File: config.mk
export PLATFORM = ihp-sg13g2
export DESIGN_NAME = mult_div_unit
export DESIGN_NICKNAME = d
export VERILOG_FILES = /design/src/rtl/mult_div_unit.sv
export SDC_FILE = /design/constraint.sdc
export NUM_CORES = 1
export LEC_CHECK = 0
export ABC_AREA = 1
export BUFFER_PORTS_ARGS = -buffer_cell sg13g2_buf_2
export CAP_MARGIN = 20
export CORE_UTILIZATION = 55
export CTS_CLUSTER_DIAMETER = 50
export DETAILED_ROUTE_END_ITERATION = 8
export PLACE_DENSITY = 0.79
export SYNTH_ARGS = -nofsm -noshare
export SYNTH_HDL_FRONTEND = slang
export SYNTH_SLANG_ARGS = --single-unit
File: constraint.sdc
create_clock -name clk -period 3.16 [get_ports clk]
set_input_delay 0.474 -clock clk [delete_from_list [all_inputs] [get_ports clk]]
set_output_delay 0.474 -clock clk [all_outputs]
set_load 0.05 [all_outputs]
File: src/rtl/mult_div_unit.sv
// Iterative multiply/divide unit for the EX stage: MULT/MULTU/DIV/DIVU in WIDTH+1 cycles,
// with architectural HI/LO registers that MTHI/MTLO can also write while the unit is idle.
module mult_div_unit #(
  parameter int WIDTH = 32
) (
  input  logic             clk,
  input  logic             reset,
  input  logic             start,
  input  logic [1:0]       op,
  input  logic [WIDTH-1:0] a,
  input  logic [WIDTH-1:0] b,
  input  logic             wr_hi,
  input  logic             wr_lo,
  input  logic [WIDTH-1:0] wr_data,
  output logic             busy,
  output logic             done,
  output logic             div_by_zero,
  output logic [WIDTH-1:0] hi,
  output logic [WIDTH-1:0] lo
);

  localparam int CW = $clog2(WIDTH + 1);

  typedef enum logic [1:0] {IDLE, RUN, FIX} state_t;

  state_t             state, state_next;
  logic [CW-1:0]      count;
  logic               is_div, neg_lo, neg_hi, b_zero;
  logic [2*WIDTH-1:0] acc;
  logic [WIDTH-1:0]   opnd;

  logic               accept, signed_op, a_neg, b_neg;
  logic [WIDTH-1:0]   mag_a, mag_b;
  logic [WIDTH:0]     mul_sum, div_diff;
  logic [2*WIDTH-1:0] mul_step, div_step, prod_fix;
  logic [WIDTH-1:0]   quot_fix, rem_fix;

  assign accept    = (state == IDLE) && start;
  assign busy      = (state != IDLE);
  assign signed_op = ~op[0];
  assign a_neg     = signed_op & a[WIDTH-1];
  assign b_neg     = signed_op & b[WIDTH-1];
  assign mag_a     = a_neg ? -a : a;
  assign mag_b     = b_neg ? -b : b;

  // Multiply keeps {partial product, remaining multiplier bits} in acc and shifts right;
  // divide keeps {partial remainder, remaining dividend / quotient bits} and shifts left.
  assign mul_sum  = {1'b0, acc[2*WIDTH-1:WIDTH]} + (acc[0] ? {1'b0, opnd} : '0);
  assign mul_step = {mul_sum, acc[WIDTH-1:1]};
  assign div_diff = acc[2*WIDTH-1:WIDTH-1] - {1'b0, opnd};
  assign div_step = div_diff[WIDTH] ? {acc[2*WIDTH-2:0], 1'b0}
                                    : {div_diff[WIDTH-1:0], acc[WIDTH-2:0], 1'b1};

  // A zero divisor leaves the dividend magnitude as remainder, so HI naturally equals a.
  assign prod_fix = neg_lo ? -acc : acc;
  assign quot_fix = b_zero ? '1 : (neg_lo ? -acc[WIDTH-1:0] : acc[WIDTH-1:0]);
  assign rem_fix  = neg_hi ? -acc[2*WIDTH-1:WIDTH] : acc[2*WIDTH-1:WIDTH];

  always_ff @(posedge clk or negedge reset) begin
    if (!reset) state <= IDLE;
    else        state <= state_next;
  end

  always_comb begin
    state_next = state;
    case (state)
      IDLE:    if (start) state_next = RUN;
      RUN:     if (count == CW'(1)) state_next = FIX;
      FIX:     state_next = IDLE;
      default: state_next = IDLE;
    endcase
  end

  always_ff @(posedge clk or negedge reset) begin
    if (!reset) begin
      count       <= '0;
      is_div      <= 1'b0;
      neg_lo      <= 1'b0;
      neg_hi      <= 1'b0;
      b_zero      <= 1'b0;
      acc         <= '0;
      opnd        <= '0;
      done        <= 1'b0;
      div_by_zero <= 1'b0;
      hi          <= '0;
      lo          <= '0;
    end else begin
      done <= (state == FIX);
      if (state == IDLE) begin
        if (wr_hi) hi <= wr_data;
        if (wr_lo) lo <= wr_data;
      end
      if (accept) begin
        is_div      <= op[1];
        neg_lo      <= a_neg ^ b_neg;
        neg_hi      <= a_neg;
        b_zero      <= (b == '0);
        acc         <= {{WIDTH{1'b0}}, mag_a};
        opnd        <= mag_b;
        count       <= CW'(WIDTH);
        div_by_zero <= 1'b0;
      end
      if (state == RUN) begin
        acc   <= is_div ? div_step : mul_step;
        count <= count - 1'b1;
      end
      if (state == FIX) begin
        if (is_div) begin
          hi          <= rem_fix;
          lo          <= quot_fix;
          div_by_zero <= b_zero;
        end else begin
          {hi, lo} <= prod_fix;
        end
      end
    end
  end

endmodule
# == After elaboration in Yosys (flattened, before gate mapping) ==
# Index checks and enable logic that the tools add are counted.
# W data, S select, Z words.
# op_classes
n_mux,27
shifts,0
n_lt_le_gt_ge,0
bitwise_logic,4
n_eq_ne,5
div_mod_pow,0
multipliers,0
n_reduce_logical,11
n_addsub,8
# ops
cell,count
$mux W32,14
$mux W64,5
$neg A32 Y32,4
$neg A64 Y64,1
$add A32 B32 Y33,1
$sub A33 B32 Y33,1
$logic_not A32 Y1,1
$mux W6,2
$reduce_bool A2 Y1,5
$eq A6 B1 Y1 const B,1
$reduce_and A2 Y1,3
$sub A6 B1 Y6 const B,1
$mux W2,2
$ne A2 B2 Y1 const B,2
$pmux W2 S2,1
$mux W1,3
$and A1 B1 Y1,2
$eq A2 B1 Y1 const B,1
$eq A2 B2 Y1 const B,1
$logic_not A2 Y1,1
$logic_and A1 B1 Y1,1
$not A1 Y1,1
$xor A1 B1 Y1,1
# totals
inputBits,103
latchBits,0
out_inout_bits,67
rom_bits,0
mem_count,0
ramBits,0
word_cells,67
ff_bits,174

# == Longest topological paths before layout ==
# Gate-level depths: netlist of run 1.
# logic_depth
ltp_word,5
mapped_depth,44
depth_no_buf,41

# == Least setup slack after synthesis of run 1 ==
# No wires, ideal clock.
# synth_path
path_type,reg-to-reg
from,register acc[0]
to,register hi[26]
stages_incl_launch_ff,45
period_less_slack_ps,3456
t_required_ps,3033
n_path_buf,3
t_arrival_ps,3329
setup_ps,127
slack_ps,-296
path_cell_list,dfrbpq_1 > buf_16 > nor2_2 > nand3_1 > nor2_2 > nand2_2 > nor2_2 > nand3_1 > nor2_2 > inv_2 > nor2_2 > inv_2 > nor2_2 > nand2_2 > nor2_2 > nand2_2 > nor2_2 > nand2_2 > [9 not listed] > nand2_2 > nor3_2 > nand3_1 > nand2b_1 > nand2_2 > buf_8 > nand2_2 > o21ai_1 > buf_4 > nand2_2 > inv_2 > nand2_2 > inv_2 > nand2_2 > nor2_2 > a21oi_1 > o21ai_1 > nand3_1
# synth_between
elab_chain_cells,4
# synth_rtl
element,line,rtl
start: declaration,29,logic [2*WIDTH-1:0] acc;
start signal: assignment,98,"acc <= {{WIDTH{1'b0}}, mag_a};"
start signal: assignment,104,acc <= is_div ? div_step : mul_step;
$neg A64 Y64,55,assign prod_fix = neg_lo ? -acc : acc;
$mux W64,55,
$mux W32,108,if (is_div) begin
$mux W32,107,if (state == FIX) begin
end signal: assignment,90,if (wr_hi) hi <= wr_data;
end signal: assignment,109,hi <= rem_fix;
end signal: assignment,113,"{hi, lo} <= prod_fix;"
end: declaration,18,"output logic [WIDTH-1:0] hi,"
# No other way between the ends.
# A chain may end at the register's enable or synchronous reset.

# == Worst setup path in the final report of run 1 ==
# Same ends and word-level chain as after synthesis.

==> results of run 1 <==
==> Yosys cell counts, types with 5 or more instances <==
master,n
a21o_1,16
a21oi_1,248
a22oi_1,77
buf_1,134
buf_2,18
buf_4,5
dfrbpq_1,174
inv_1,230
inv_2,9
nand2_1,340
nand2_2,15
nand2b_1,55
nand3_1,144
nand3b_1,32
nor2_1,238
nor2_2,14
nor2b_1,56
nor3_1,56
nor4_1,8
o21ai_1,191
xnor2_1,56
xor2_1,16
==> worst max-delay path: cells and delay by family, from the launching register on <==
kind | cells | cell delay [ns]
flip-flops | 1 | 0.21
AND/OR/NAND/NOR | 34 | 3.19
buffers and inverters | 5 | 0.29
AO/OA/AOI/OAI | 3 | 0.34
==> report_power, final <==
group	switching (uW)	internal (uW)
clock network	870	1520
logic	7690	4660
registers	807	4490
==> what timing repair did <==
item                                    CTS  global route
gates resized for setup                  65           186
hold buffers                              0             0
endpoints found under the hold margin     0             0
pin swaps                                23            79
endpoints found under the setup margin   64            80
setup buffers                           501           194
gates cloned                              0             0
==> routing by layer <==
layer / wire length (um) / part of all wire (%) / vias to the layer above / GRT usage (%)
Metal1: - / - / 9187 / -
Metal2: 39200 / 38 / 9848 / 43.2
Metal3: 36100 / 35 / 3116 / 24.2
Metal4: 25700 / 25 / 400 / 7.57
Metal5: 1870 / 1.8 / - / 0.0393
==> cell families (layout without fill, tap and decap cells) <==
| logic type | count (synthesis) | count (layout) | share of synthesized area, % |
|---|---|---|---|
| AND/OR/NAND/NOR | 969 | 969 | 31.6 |
| AO/OA/AOI/OAI | 534 | 534 | 20.0 |
| buffers and inverters | 399 | 1406 | 10.4 |
| flip-flops | 174 | 174 | 33.8 |
| XOR/XNOR | 72 | 72 | 4.14 |
| multiplexers | 1 | 1 | 0.0720 |
| other | 0 | 1 | 0 |
==> sequential cells by signal, indices dropped and copies added, names as in the netlist, 2 cells and up <==
name and cells:
acc 64, count 6, hi 32, lo 32
opnd 32, state 2
==> cells in the final DEF (no fill, tap or decap), types with 3 or more instances in the layout <==
master | netlist | routed
nand3b_1 | 32 | 32
buf_16 | 1 | 19
nor2_2 | 14 | 39
dfrbpq_1 | 174 | 167
nor3_1 | 56 | 44
a21oi_2 | 0 | 28
buf_8 | 2 | 54
xor2_1 | 16 | 16
nand2_2 | 15 | 105
a21oi_1 | 248 | 220
nand3_1 | 144 | 144
inv_2 | 9 | 16
inv_1 | 230 | 235
nor4_1 | 8 | 7
a22oi_1 | 77 | 77
nand2_1 | 340 | 250
nand2b_1 | 55 | 52
nor2b_1 | 56 | 54
xnor2_1 | 56 | 56
nand2b_2 | 0 | 3
nor3_2 | 3 | 15
nand4_1 | 4 | 4
dfrbpq_2 | 0 | 7
nor2_1 | 238 | 213
buf_2 | 18 | 211
buf_4 | 5 | 5
buf_1 | 134 | 864
o21ai_1 | 191 | 191
a21o_1 | 16 | 16
==> metrics by stage <==
step	std cells	power, uW	cell area [sq um]
2_1_floorplan	2149	10500	25300
3_3_place_gp	2564	12700	28600
3_5_place_dp	2564	13000	28600
4_1_cts	3108	16900	33900
5_1_grt	3156	20700	35100
6_report	3157	20000	35100
==> final cells by class <==
| type | count | area (sq um) |
|---|---|---|
| Clock buffer | 49 | 1500 |
| Inverter | 239 | 1340 |
| Sequential cell | 174 | 8540 |
| Fill cell | 1728 | 10100 |
| Antenna cell | 1 | 5.44 |
| Clock inverter | 14 | 76.2 |
| Multi-Input combinational cell | 1576 | 14800 |
| Timing Repair Buffer | 1104 | 8890 |
==> path summary, 6_finish.rpt <==
kind | endpoint | slack [ns] | cells after the start
worst max-delay path | hi[26] | -1.05 | 42
worst min-delay path | opnd[31] | 0.28 | 3
worst max register to register | hi[26] | -1.05 | 42
worst min register to register | count[5] | 0.29 | 1
max in group asynchronous | acc[35] | 1.75 | 4
min in group asynchronous | opnd[15] | 0.36 | 1
==> metrics.md, run 1 <==
| Metric | Value |
|---|---|
| Status | complete, but fails checks |
| Failing checks | max-fanout violations, negative setup slack |
| Wire length per cell | roughly 33 um |
| Number of global-route vias before repair | between 15000 and 20000 |
| Final worst-path cycle share | 133% |
| CP max FO | 5 |
| Setup TNS | -52.86 ns |
| FF+latch count, synth | 174 |
| RSZ-0062 raised after global routing | true |
| H-tree depth | 5 |
| Worst Hold Class | in2reg |
| Via count | approximately 23000 |
| Cell Area, Synth | between 20000 and 30000 sq um |
| Drt initial violations | 3176 |
| Dpl hpwl | 52.7 mm |
| Post-Synthesis Cells | 2149 |
| Worst setup SP type | register |
| CP Launch Point | acc[0] |
| Yosys warns | 1 |
| Fin util | 77.7% |
| Final Skew | 0.0206 ns |
| CTS root buf | buf_8 |
| Main synth FF type | dfrbpq_1 |
| Vias/cell | roughly 7.1 |
| Final min period | 4.21 ns |
| DIE HEIGHT | 249 um |
| Avg Cell Area, Syn | about 12 sq um |
| Total number of tap cells | 0 |
| Area contributors post-synth | dfrbpq_1 (34%), nand2_1 (9.8%), a21oi_1 (8.9%) |
| Beginning of the worst hold path | b[31] |
| Fin. max-slew vios | 0 |
| Final setup violation count | 67 |
| CTS Buffer Depth | 3 |
| Register area share after synthesis | between 30% and 40% |
| Worst hold margin | approximately 0.28 ns |
| Worst-skew pair later-pin latency | ~0.40 ns |
| Max-cap violations | 0 |
| Number of distinct library cells after synthesis | 30 |
| Total track usage | approximately 18% |
| Post-synth top area share | 33.8% |
| Power Dens Cells | 571 nW/um^2 |
| Fin. Hold Viols | 0 |
| Area delta synth->final | 39.3% |
| Slew @ Worst Pin | around 0.47 ns |
| Max-fanout violation count | 1 |
| Share of layout cells above drive strength 1 | approximately 16% |
| Die X | 249 um |
| CP max stage cell | dfrbpq_2 |
| Worst vdd ir | 0.0220 V |
| Routed WL | 103 mm |
| CP peak stage delay | ~0.21 ns |
| Syn nets | between 2000 and 2500 |
| Max Clock Freq | 238 MHz |
| Die area | 62100 sq um |
| Number of port buffers | ~170 |
| Remaining antenna violation count | 0 |
| Clock sinks | approximately 170 |
| First-pass GRT wire length | around 130 mm |
| Crit path DAT | roughly 4.4 ns |
| Synth area leader | dfrbpq_1 |
| Core Region | 45200 sq um |
| CTS buffer count | just under 50 |
| RR Startpoint | acc[0] |
| CTS tree | built |
| CP required | 3.39 ns |
| Pin count of the biggest net entering global routing | 17 |
| Number of I/O pins | 170 |
| Critical path type | reg2reg |
| Initial antenna violation count | 0 |
| Residual DRC count | 0 |
| Gp weighted congestion | roughly 0.53 |
| Slew headroom | between 80% and 90% |
| FP Rows | 56 |
| Post-layout nets | 3247 |
| Initial Util | between 50% and 60% |
| GR Overflow Total | 0 |
| Initial DRT Pass Iterations | 8 |
| PnR worst setup slack | -1.05 ns |
| Setup crit end kind | register |
| Clk slew on worst S/H paths | roughly 0.04 ns |
| Leak | roughly 0.94 uW |
| DP Worst Slack | -0.386 ns |
(Power assumes the default switching activity.)
==> inputs of run 2 (changes only) <==
MAX_ROUTING_LAYER = Metal4   (was default)
SETUP_SLACK_MARGIN = 0.05   (was default)
==> run 2 against run 1 <==
The flow still finishes with violations (max-fanout violations, negative setup slack). Design area down 1.6%. Critical path depth up 5. Clock-buffer cell count unchanged. Hold slack worse by 0.0034 ns. Sequential share of layout area up 0.40 points. Non-clock buffer count down 54. Flip-flop and latch count unchanged.
==> metrics.md, run 2 (same netlist as run 1, synthesis figures left out) <==
| Metric | Value |
|---|---|
| Initial DRT Pass Iterations | 7 (-1) |
| PnR worst setup slack | -0.838 ns (+0.209 ns) |
| CP max FO | 8 (+3) |
| Buf/Inv on CP | 38 (+33) |
| Core Region | 45200 sq um (unchanged) |
| Max Clock Freq | 250 MHz (+5.2%) |
| Max-fanout violation count | 1 (unchanged) |
| CP peak stage delay | 0.19 ns (-0.02 ns) |
| Routed WL | 87.2 mm (-15%) |
| CP most frequent cell | buf_1 |
| Initial antenna violation count | 0 (unchanged) |
| Power Dens Cells | 537 nW/um^2 (-5.8%) |
| CTS root buf | buf_8 |
| Slew @ Worst Pin | 0.392 ns (-0.0806 ns) |
| Dpl cell area | 28500 sq um (-0.13%) |
| Design area | 34500 sq um (-1.6%) |
| FP Rows | 56 (unchanged) |
| CTS tree | built |
| Max FFs per register | 64 (unchanged) |
| Most frequent cells in the layout | buf_1 (823), nand2_1 (270), inv_1 (229) |
| DIE HEIGHT | 249 um (unchanged) |
| Leak | 0.941 uW (-0.18%) |
| WL Metal4 | 15.6 mm (-39%) |
| Metal3 wire len | 34.2 mm (-5.4%) |
| Status | complete, but fails checks |
| Wire length per cell | 28.1 um (-14%) |
| Wl on Metal2 | 37.4 mm (-4.7%) |
| Remaining antenna violation count | 0 (unchanged) |
| Failing checks | max-fanout violations, negative setup slack |
| Critical path type | reg2reg |
| Area delta synth->final | 37.0% |
| CP required | 3.40 ns (about the same) |
| Gp weighted congestion | 0.638 (+21%) |
| Seq pwr share | 28.2% (+1.8 points) |
| Number of port buffers | 169 (unchanged) |
| Antenna Cells | 0 (-1) |
| Setup crit end kind | register |
| Drt initial violations | 2465 (-22%) |
| Internal power | 10300 uW (-3.5%) |
| FF-to-FF setup slack | -0.84 ns (+0.21 ns) |
| Top reg by flops | acc |
| Pin count of the biggest net entering global routing | 17 (unchanged) |
| Worst R2R End | acc[35] |
| Commonest non-fill, non-tap cell in the layout | buf_1 |
| Setup TNS | -42.86 ns (+9.99 ns) |
| Post-layout nets | 3193 (-1.7%) |
| RSZ-0062 raised after global routing | true |
| CP max stage cell | dfrbpq_2 |
| Number of I/O pins | 170 (unchanged) |
| Worst setup endpoint | acc[35] |
| Max-cap violations | 0 (unchanged) |
| Dpl hpwl | 51.9 mm (-1.6%) |
| Worst Hold Class | in2reg |
| Via count | 20391 (-9.6%) |
| CTS Buffer Depth | 3 (unchanged) |
| Final Skew | 0.0139 ns (-0.00670 ns) |
| Total track usage | 23.6% (+5.5 points) |
| Worst vdd ir | 0.0158 V (-28%) |
| Combinational power share | 59.3% (-2.3 points) |
| Slew headroom | 84.4% (+3.2 points) |
| First-pass GRT wire length | 125 mm (-4.6%) |
| Crit path DAT | 4.24 ns (-0.20 ns) |
| GR Overflow Total | 0 (unchanged) |
| Sw Ratio | 44.5% (-2.2 points) |
| Final setup violation count | 72 (+7.5%) |
| Initial Util | 55.8% (unchanged) |
| Design Power | 18600 uW (-7.4%) |
| Fin. Hold Viols | 0 (unchanged) |
| Fin. max-slew vios | 0 (unchanged) |
| CTS buffer count | 49 (unchanged) |
| WP depth | 47 (+12%) |
| H-tree depth | 5 (unchanged) |
| RR Startpoint | acc[0] |
| NetSw | 8260 uW (-12%) |
| Worst setup SP type | register |
| Total number of tap cells | 0 (unchanged) |
| Clk network pwr share | 12.6% (+0.7 points) |
| R2r worst-path depth | 47 (+12%) |
| Worst-skew pair later-pin latency | 0.39 ns (about the same) |
| Share of layout cells above drive strength 1 | 15.3% (-0.75 points) |
| Die area | 62100 sq um (unchanged) |
| CP Launch Point | acc[0] |
| Die X | 249 um (unchanged) |
| FILL cells | 1889 (+9.3%) |
| Number of global-route vias before repair | 18174 (-3.5%) |
| Hold Buf Count CTS | 0 (unchanged) |
| Clock sinks | 174 (unchanged) |
| Vias/cell | 6.57 (-8.0%) |
| Final min period | 4.00 ns (-0.209 ns) |
| Critical path's top delay family | buffers and inverters |
| Residual DRC count | 0 (unchanged) |
| Clk slew on worst S/H paths | 0.03 ns (about the same) |
| Final worst-path cycle share | 127% (-6.6 points) |
[run 2: changes by cell type in the layout (fill, tap and decap cells not counted), moves of 8 or more]
cell	change
buf_1	-41
nand2_1	+20
nand2_2	-20
a21oi_1	+8
a21oi_2	-8
buf_2	-8
buf_8	-8
[run 2: stage by stage]
| step | utilization, % | setup slack [ns] | hold WS (ns) | std cells |
|---|---|---|---|---|
| floorplan | - | -0.281 | 0.262 | 2149 |
| global placement | 63.1 | -0.237 | 0.277 | 2557 |
| detailed placement | 63.1 | -0.290 | 0.290 | 2557 |
| CTS | 74.6 | -0.244 | 0.246 | 3094 |
| global route | 76.4 | -1.12 | 0.257 | 3102 |
| finish | 76.4 | -0.838 | 0.279 | 3102 |
[run 2: how the worst min path moves through the flow]
stage          startpoint  endpoint  slack, ns  cells after the start
2_1_floorplan    count[5]  count[5]       0.26                      1
3_3_place_gp     count[5]  count[5]       0.28                      1
3_5_place_dp       lo[11]    lo[11]       0.29                      2
4_1_cts             op[1]    is_div       0.25                      3
5_1_grt             b[31]  opnd[31]       0.26                      3
6_report            b[31]  opnd[31]       0.28                      3
[run 2: area by class of cell]
type	instances	area (sq um)	share of cell area, %
timing repair buffer	1050	8400	24.3
clock buffer	49	1500	4.35
inverter	239	1350	3.91
sequential	174	8530	24.7
multi-input combinational	1576	14700	42.5
clock inverter	14	76.2	0.221
[run 2: metal layers]
metal,track usage [%],part of all wire [%]
Metal4,4.39,18
Metal5,-,0
Metal2,42.7,43
Metal3,23.7,39
[run 2: repair_timing]
| action | in CTS | in global routing |
|---|---|---|
| endpoints found under the setup margin | 64 | 82 |
| pin swaps | 23 | 74 |
| cloned | 0 | 0 |
| resized for setup | 47 | 166 |
| hold endpoints to repair | 0 | 0 |
| setup buffers | 485 | 126 |
[run 2: power by group through the flow]
stage                     Combinational [uW]  Clock (uW)  Sequential, uW
after floorplan                         5130           0            5350
after global placement                  7520           0            5110
after detailed placement                7760           0            5140
after CTS                               9130        2270            5130
after global routing                   11800        2410            5300
final                                  11000        2330            5220
[run 2: worst register-to-register path: cells and delay by family, from the launching register on]
family	cells	stage delay, ns
DFF	1	0.19
and+or+nand+nor	6	0.57
AOI/OAI and AO/OA	3	0.16
buffers and inverters	38	2.95
==> inputs of run 3 (changes only) <==
BUFFER_PORTS_ARGS = -buffer_cell sg13g2_buf_1   (was -buffer_cell sg13g2_buf_2)
==> run 3 against run 2 <==
The flow still finishes with violations (max-fanout violations, negative setup slack). Global-route usage rose by 2.1 points. Clock-buffer cell count did not move. Flip-flop and latch count did not move. Combinational power rose by 15%. Clock skew rose by 0.0068 ns. Sequential power rose by 1%. First-iteration DRC count rose by 46%. Cell count rose by 3.7%. Maximum frequency fell by 14%. Critical path depth fell by 7. Critical path type unchanged. Highest routed layer unchanged.
==> metrics.md, run 3 (same netlist as run 1, synthesis figures left out) <==
| Metric | Value |
|---|---|
| Area delta synth->final | 41.3% |
| Post-layout nets | 3308 (+3.6%) |
| Number of port buffers | 169 (unchanged) |
| Design Power | 20300 uW (+9.4%) |
| Fin. Hold Viols | 0 (unchanged) |
| Multi-input gate area | 14800 sq um (+0.94%) |
| Clk slew on worst S/H paths | 0.03 ns (about the same) |
| Worst-skew pair later-pin latency | 0.39 ns (about the same) |
| CP max stage cell | o21ai_1 |
| Die area | 62100 sq um (unchanged) |
| CP peak stage delay | 0.28 ns (+0.09 ns) |
| CP required | 3.42 ns (+0.02 ns) |
| Worst setup SP type | register |
| Max Clock Freq | 216 MHz (-14%) |
| Final setup violation count | 73 (+1.4%) |
| Initial antenna violation count | 0 (unchanged) |
| Initial Util | 55.8% (unchanged) |
| Antenna Cells | 0 (unchanged) |
| Status | complete, but fails checks |
| Setup TNS | -72.11 ns (-29.24 ns) |
| Final min period | 4.64 ns (+0.637 ns) |
| Commonest non-fill, non-tap cell in the layout | buf_1 |
| Clock sinks | 174 (unchanged) |
| CP most frequent cell | nor2_2 |
| CTS root buf | buf_8 |
| PnR worst setup slack | -1.48 ns (-0.637 ns) |
| FP Rows | 56 (unchanged) |
| CTS tree | built |
| Die X | 249 um (unchanged) |
| Fin util | 78.8% (+2.4 points) |
| Slew @ Worst Pin | 0.431 ns (+0.0395 ns) |
| Most frequent cells in the layout | buf_1 (1082), nand2_1 (249), inv_1 (220) |
| Number of global-route vias before repair | 19128 (+5.2%) |
| CP max FO | 4 (-4) |
| Routed WL | 105 mm (+21%) |
| Core Region | 45200 sq um (unchanged) |
| Crit path DAT | 4.90 ns (+0.66 ns) |
| Cell Count, Final, Fillers Out | 3217 (+3.7%) |
| GR Overflow Total | 0 (unchanged) |
| Drt initial violations | 3598 (+46%) |
| R2r worst-path depth | 40 (-15%) |
| H-tree depth | 5 (unchanged) |
| Residual DRC count | 0 (unchanged) |
| Power Dens Cells | 570 nW/um^2 (+6.1%) |
| Setup crit end kind | register |
| FILL cells | 1629 (-14%) |
| Number of I/O pins | 170 (unchanged) |
| Worst hold margin | 0.291 ns (+0.0121 ns) |
| Dpl hpwl | 52.4 mm (+1.1%) |
| Hold depth | 3 (unchanged) |
| Fin. max-slew vios | 0 (unchanged) |
| Leak | 0.929 uW (-1.3%) |
| Sequential cell area | 8530 sq um (about the same) |
| Failing checks | max-fanout violations, negative setup slack |
| Total number of tap cells | 0 (unchanged) |
| Slew headroom | 82.8% (-1.6 points) |
| Worst vdd ir | 0.0239 V (+51%) |
| CTS buffer count | 49 (unchanged) |
| Final Skew | 0.0208 ns (+0.00683 ns) |
| Max-cap violations | 0 (unchanged) |
| CTS Buffer Depth | 3 (unchanged) |
| Via count | 23001 (+13%) |
| Post-Place Cells | 2553 (-0.16%) |
| Share of layout cells above drive strength 1 | 11.6% (-3.7 points) |
| Worst Hold Class | in2reg |
| Vias/cell | 7.15 (+8.8%) |
| Remaining antenna violation count | 0 (unchanged) |
| Gp weighted congestion | 0.640 (+0.44%) |
| Initial DRT Pass Iterations | 9 (+2) |
| Pin count of the biggest net entering global routing | 17 (unchanged) |
| Critical path type | reg2reg |
| Max-fanout violation count | 1 (unchanged) |
| Final worst-path cycle share | 147% (+20 points) |
| Top reg by flops | acc |
| Max FFs per register | 64 (unchanged) |
| Total track usage | 25.6% (+2.1 points) |
| RSZ-0062 raised after global routing | true |
| First-pass GRT wire length | 135 mm (+8.2%) |
| DIE HEIGHT | 249 um (unchanged) |
| Wire length per cell | 32.8 um (+17%) |
==> run 3: cell count changes in the layout (fill, tap and decap cells not counted), sizes merged <==
cell  before   now
buf     1099  1214
==> run 3: power by group <==
group          switching [uW]  internal, uW
clock network             872          1520
logic                    7790          4830
registers                 794          4490
==> run 3: cell type report <==
type,instances,area share [%]
Inverter,239,3.88
Multi-Input combinational cell,1576,41.6
Clock inverter,14,0.214
Clock buffer,49,4.22
Timing Repair Buffer,1165,26.1
Sequential cell,174,24.0
==> run 3: final timing paths <==
path                                 end      from  slack [ns]
worst max register to register    hi[19]    acc[0]       -1.48
worst min-delay path              is_div     op[1]        0.29
worst min register to register  count[5]  count[5]        0.30
max in group asynchronous        acc[34]     reset        1.73
min in group asynchronous       opnd[16]     reset        0.54
worst max-delay path              hi[19]    acc[0]       -1.48
==> run 3: routing by layer <==
metal / wire length (um) / global-route usage [%] / vias to the layer above / part of all wire (%)
Metal2: 39700 / 45.5 / 10111 / 38
Metal1: - / - / 9305 / -
Metal4: 25000 / 6.68 / 0 / 24
Metal3: 40700 / 25.0 / 3585 / 39
Metal5: 0 / - / - / 0
==> run 3: repair_timing <==
item | CTS | global route
pin swaps | 41 | 98
hold buffers | 0 | 0
setup endpoints to repair | 64 | 89
setup buffers | 567 | 190
resized for setup | 104 | 194
==> run 3: per-stage QoR <==
step / area, sq um / worst slack, ns
2_1_floorplan: 25300 / -0.281
6_report: 35600 / -1.48
3_5_place_dp: 28200 / -0.295
3_3_place_gp: 28200 / -0.243
5_1_grt: 35600 / -1.63
4_1_cts: 34400 / -0.292
==> run 3: critical path: cells and delay by family, from the launching register on <==
family                 cells  cell delay, ns
AND/OR/NAND/NOR           30            2.99
flip-flops                 1            0.20
AO/OA/AOI/OAI              4            0.75
buffers and inverters      6            0.55
